$ cat src/rtl/tipos_pacotes.sv
// -----------------------------------------------------------------------------
// tipos_pacotes
// Shared types and constants for the BCD packet interface between the
// binary-to-BCD converter (producer) and the 7-segment display driver.
//   bcdPac_t     : six 4-bit digit codes, BCD5 most significant
//   conv_state_t : converter FSM states
// Digit codes: 4'h0..4'h9 numerals, BCD_DASH = 4'hA, BCD_BLANK = 4'hB.
// -----------------------------------------------------------------------------
package tipos_pacotes;

  localparam logic [3:0]  BCD_DASH      = 4'hA;
  localparam logic [3:0]  BCD_BLANK     = 4'hB;
  localparam int unsigned BCD_MAX_VALUE = 999999;

  typedef struct packed {
    logic [3:0] BCD5;
    logic [3:0] BCD4;
    logic [3:0] BCD3;
    logic [3:0] BCD2;
    logic [3:0] BCD1;
    logic [3:0] BCD0;
  } bcdPac_t;

  typedef enum logic [1:0] {
    IDLE,
    CONVERT,
    FORMAT,
    DONE
  } conv_state_t;

endpackage

$ cat src/rtl/bin_to_bcd_packet_add3.sv
// -----------------------------------------------------------------------------
// bcd_add3
// Combinational digit adjust step of the shift-add-3 algorithm: a digit of 5 or
// more gets 3 added so that the following left shift carries into the next
// decade correctly.
//   i_digit : 4-bit BCD digit before adjust
//   o_digit : adjusted digit (i_digit >= 5 ? i_digit + 3 : i_digit)
// -----------------------------------------------------------------------------
module bcd_add3 (
  input  logic [3:0] i_digit,
  output logic [3:0] o_digit
);

  always_comb begin
    o_digit = i_digit;
    if (i_digit >= 4'd5) begin
      o_digit = i_digit + 4'd3;
    end
  end

endmodule

$ cat src/rtl/bin_to_bcd_packet.sv
// -----------------------------------------------------------------------------
// bin_to_bcd_packet
// Iterative double-dabble converter from an unsigned binary value to a six-digit
// bcdPac_t packet for the display driver. Leading zeros may be blanked and
// values above 999999 are shown as six dashes. Latency from the accepting edge
// to the done pulse is fixed at WIDTH+2 clocks.
//   clk        : system clock
//   rst        : synchronous active-high reset
//   start      : conversion request, accepted only while ready=1
//   value      : binary operand, sampled on the accepting edge
//   clear      : drops enable_o on the next edge
//   ready      : high while idle
//   done       : one-cycle pulse, coincident with a new bcd_packet
//   enable_o   : level, set by done, cleared by clear or rst
//   bcd_packet : registered result, held between conversions
// -----------------------------------------------------------------------------
module bin_to_bcd_packet
  import tipos_pacotes::*;
#(
  parameter int unsigned WIDTH    = 20,
  parameter bit          LZ_BLANK = 1'b1
) (
  input  logic             clk,
  input  logic             rst,
  input  logic             start,
  input  logic [WIDTH-1:0] value,
  input  logic             clear,
  output logic             ready,
  output logic             done,
  output logic             enable_o,
  output bcdPac_t          bcd_packet
);

  localparam int unsigned CntW = $clog2(WIDTH);

  conv_state_t      r_state;
  conv_state_t      w_state_next;
  logic [WIDTH-1:0] r_shift;
  logic [23:0]      r_acc;
  logic [CntW-1:0]  r_cnt;
  logic             r_ovf;
  logic [23:0]      r_fmt;
  logic             r_done;
  logic             r_enable;
  logic [23:0]      r_packet;
  logic [23:0]      w_adj;
  logic [23:0]      w_fmt;

  // Six parallel digit adjusts on the accumulator
  for (genvar g = 0; g < 6; g++) begin : g_add3
    bcd_add3 u_add3 (
      .i_digit (r_acc[4*g +: 4]),
      .o_digit (w_adj[4*g +: 4])
    );
  end

  // State register
  always_ff @(posedge clk) begin
    if (rst) begin
      r_state <= IDLE;
    end else begin
      r_state <= w_state_next;
    end
  end

  // Next-state logic
  always_comb begin
    w_state_next = r_state;
    unique case (r_state)
      IDLE:    if (start) w_state_next = CONVERT;
      CONVERT: if (r_cnt == '0) w_state_next = FORMAT;
      FORMAT:  w_state_next = DONE;
      DONE:    w_state_next = IDLE;
      default: w_state_next = IDLE;
    endcase
  end

  // Outputs
  always_comb begin
    ready      = (r_state == IDLE);
    done       = r_done;
    enable_o   = r_enable;
    bcd_packet = r_packet;
  end

  // Formatting: dashes on overflow, otherwise optional leading-zero blanking
  // from BCD5 downwards; BCD0 always stays numeric.
  always_comb begin
    logic lead;
    w_fmt = r_acc;
    lead  = 1'b1;
    if (r_ovf) begin
      w_fmt = {6{BCD_DASH}};
    end else if (LZ_BLANK) begin
      for (int i = 5; i >= 1; i--) begin
        if (lead && (r_acc[4*i +: 4] == 4'h0)) begin
          w_fmt[4*i +: 4] = BCD_BLANK;
        end else begin
          lead = 1'b0;
        end
      end
    end
  end

  // Datapath and registered outputs
  always_ff @(posedge clk) begin
    if (rst) begin
      r_shift  <= '0;
      r_acc    <= '0;
      r_cnt    <= '0;
      r_ovf    <= 1'b0;
      r_fmt    <= {6{BCD_BLANK}};
      r_done   <= 1'b0;
      r_enable <= 1'b0;
      r_packet <= {6{BCD_BLANK}};
    end else begin
      r_done <= 1'b0;
      // A DONE in the same cycle overrides this below
      if (clear) begin
        r_enable <= 1'b0;
      end
      unique case (r_state)
        IDLE: begin
          if (start) begin
            r_shift <= value;
            r_acc   <= '0;
            r_cnt   <= CntW'(WIDTH - 1);
            r_ovf   <= (32'(value) > BCD_MAX_VALUE);
          end
        end
        CONVERT: begin
          // Adjust then shift {acc, shift} left by one
          r_acc   <= {w_adj[22:0], r_shift[WIDTH-1]};
          r_shift <= r_shift << 1;
          r_cnt   <= r_cnt - 1'b1;
        end
        FORMAT: begin
          r_fmt <= w_fmt;
        end
        DONE: begin
          r_packet <= r_fmt;
          r_done   <= 1'b1;
          r_enable <= 1'b1;
        end
        default: ;
      endcase
    end
  end

endmodule

$ cat config.mk
export PLATFORM = asap7
export DESIGN_NAME = bin_to_bcd_packet
export DESIGN_NICKNAME = d
export VERILOG_FILES = /design/src/rtl/tipos_pacotes.sv /design/src/rtl/bin_to_bcd_packet_add3.sv /design/src/rtl/bin_to_bcd_packet.sv
export SDC_FILE = /design/constraint.sdc
export NUM_CORES = 1
export LEC_CHECK = 0
export BUFFER_PORTS_ARGS = -buffer_cell BUFx2_ASAP7_75t_R
export CORE_ASPECT_RATIO = 0.7
export CORE_MARGIN = 1
export CORE_UTILIZATION = 40
export CORNER = BC
export DETAILED_ROUTE_END_ITERATION = 12
export HOLD_SLACK_MARGIN = 8.0
export RECOVER_POWER = 25
export SYNTH_ARGS = -nofsm -noshare
export SYNTH_HDL_FRONTEND = slang
export SYNTH_SLANG_ARGS = --single-unit
$ cat constraint.sdc
# times in ps, capacitances in fF
create_clock -name clk -period 160 [get_ports clk]
set_input_delay 24 -clock clk [delete_from_list [all_inputs] [get_ports clk]]
set_output_delay 24 -clock clk [all_outputs]
set_load 10 [all_outputs]
==> out/qor.csv <==
metric;value;unit
status;complete, but fails checks;
failing checks;setup timing;
clock skew;4.58;ps
most frequent cells in the layout;101 x DFFHQNx1, 72 x BUFx2, 56 x BUFx3;
non-filler cells, final;720;
M2 wire length;631;um
crit share post-route;105;%
Compound-Gate Fraction of Synth Area;31.8;%
simple-gate portion of the synthesized area;16.2;%
pwr/cell area;25800;nW/um^2
footprint of the multi-input gates;35.7;um^2
Warnings, synthesis;1;
worst-skew pair later-pin latency;51;ps
main combinational cell family by area after synthesis;compound AO/OA/AOI/OAI gates;
syn nets;541;
endpoints failing hold;0;
Die X;17.9;um
RD Place Congestion;0.591;
Final HPWL DP;1020;um
Routed WL per cell;2.06;um
Syn Area/Cell;0.138;um^2
post-synthesis xor/xnor area fraction;1.13;%
clock-pin slew on the worst setup and hold paths;25;ps
CP Class;register to register;
Slew HR;83.3;%
Placement Cell Area;78.7;um^2
DRT Pass-1 Iters;4;
f_max;5940;MHz
Layout area overhead;21.2;%
Fin Setup TNS;-198;ps
endpoints failing setup;45;
DR DRC count;0;
Crit. End Element;register;
H-tree depth;3;
num rows;41;
largest net degree at the start of global routing;33;
unrepaired setup endpoints after global routing;true;
Root Driver;BUFx4;
CTS Buffer Depth;2;
Vias per Instance;7.32;
starting density of the core;40.5;%
total core area;176;um^2
Tot GR Track Use;7.77;%
Congestion Overflow GR;0;
leakage power;57.9;nW
total power;2.22;mW
post-route ant nets;0;
M3 WL;684;um
Worst-Margin Slew;53.6;ps
#FFs+latches synth;102;
Max Slew Vio Count;0;
Synth Flop Type;DFFHQNx1;
adder-cell share of the synthesized area;0;%
Startpoint Class;register;
Layout Nets;657;
drt total wl;1490;um
fillers;865;
first-pass GRT wire length;2410;um
Sequential Area;29.8;um^2
final worst setup slack;-8.35;ps
clock sink count;102;
DIE HEIGHT;13.2;um
total CTS buffers;9;
vias;5267;
via count of the first global-routing pass;4912;
Post-synth ARST share;0;%
Die ar.;236;um^2
DR WL M4;133;um
# IOs;51;
sequential cell area fraction in the yosys report;41.8;%
Tmin final;168;ps
max_cap viols;0;
post-synth cell types;36;
Syn Std Cell Area;71.1;um^2
post-route cell area;86.2;um^2
DP Cell Count;661;
drt initial violations;118;
Worst Path Arrival;211;ps
maximum VDD drop;8.63;mV
PortBufs;50;
Mapped Cells;517;
most common cell after layout, fill and taps aside;DFFHQNx1;
CTS tree;built;
Worst Path Required;203;ps
share of cells above drive strength 1;38.6;%
ant diodes;0;
critical path fanouts, max;17;
Tightest Hold Check Type;input pin to register;
## cells in the mapped netlist (9+ instances only)
library cell,instances,area (um^2)
OR2x2,15,1.31
NAND2x1,23,2.01
OAI21x1,27,3.15
AOI21x1,22,2.57
BUFx2,26,1.90
DFFHQNx1,102,29.7
AND2x2,17,1.49
AO21x1,43,3.76
AO32x1,11,1.28
OA211x2,23,2.68
AND4x1,10,1.02
NOR2x1,13,1.14
AND3x1,9,0.787
AOI22x1,22,3.21
OR3x1,24,2.10
AOI211x1,20,3.50
INVx1,54,2.36
## flip-flops by register name, indices dropped and copies added, names as in the netlist
| register | count |
|---|---|
| r_shift | 20 |
| r_acc | 24 |
| bcd_packet | 24 |
| r_fmt | 24 |
| r_cnt | 5 |
| done | 1 |
| enable_o | 1 |
| r_state | 2 |
| r_ovf | 1 |
## metal layers
layer | up-vias | share of wire, % | global-route usage, %
M7 | - | 0 | 0
M6 | 0 | 0 | 0
M5 | 0 | 2.5 | 2.12
M4 | 50 | 9.0 | 2.32
M3 | 290 | 46 | 14.3
M2 | 2870 | 42 | 19.3
M1 | 2057 | - | -
## worst paths after layout
check | start | end | slack [ps] | depth (start not counted)
worst max-delay path | r_state[1]$_SDFFE_PP0P_ | r_acc[9]$_SDFFE_PP0P_ | -8 | 6
worst min-delay path | value[5] | r_shift[5]$_SDFFE_PP0P_ | 11 | 5
worst max register to register | r_state[1]$_SDFFE_PP0P_ | r_acc[9]$_SDFFE_PP0P_ | -8 | 6
worst min register to register | r_fmt[16]$_SDFFE_PP1P_ | bcd_packet[16]$_SDFFE_PP1P_ | 32 | 1
## power breakdown
| part | switching [mW] | internal, mW | total, mW |
|---|---|---|---|
| clock network | 0.348 | 0.328 | 0.676 |
| registers | 0.0366 | 1.03 | 1.07 |
| logic | 0.257 | 0.225 | 0.481 |
## metrics by stage
| step | setup slack, ps | util, % | hold slack [ps] |
|---|---|---|---|
| 2_1_floorplan | -2.89 | - | 28.8 |
| 3_3_place_gp | -10.3 | 44.8 | 35.3 |
| 3_5_place_dp | -10.9 | 44.8 | 35.4 |
| 4_1_cts | -8.14 | 48.2 | 8.08 |
| 5_1_grt | -12.3 | 49.0 | 8.80 |
| 6_report | -8.35 | 49.0 | 10.7 |
## critical path: stages (launching register included)
cell	delay [ps]
DFFHQNx1	42
BUFx3	21
INVx3	11
AO21x1	21
BUFx6f	22
AO32x1	22
AND2x2	15
## final cells by class
class,instances,area share [%]
clock buffers,13,2.20
well taps,82,2.77
clock inverters,3,0.863
multi-input cells,317,41.4
flip-flops and latches,102,34.5
repair buffers,147,15.2
inverters,56,3.03
## cells by family after synthesis
kind of cell / count (synthesis)
AO/OA/AOI/OAI: 186
buffers and inverters: 99
flip-flops: 102
XOR/XNOR: 5
AND/OR/NAND/NOR: 125
## repair_timing
action	4_1_cts	5_1_grt
setup buffers	5	7
cloned	2	3
hold buffers	25	1
setup endpoints to repair	86	100
gates resized for setup	22	16
endpoints found under the hold margin	23	2
pin swaps	4	4
No activity file was read; power rests on OpenSTA's default activity.
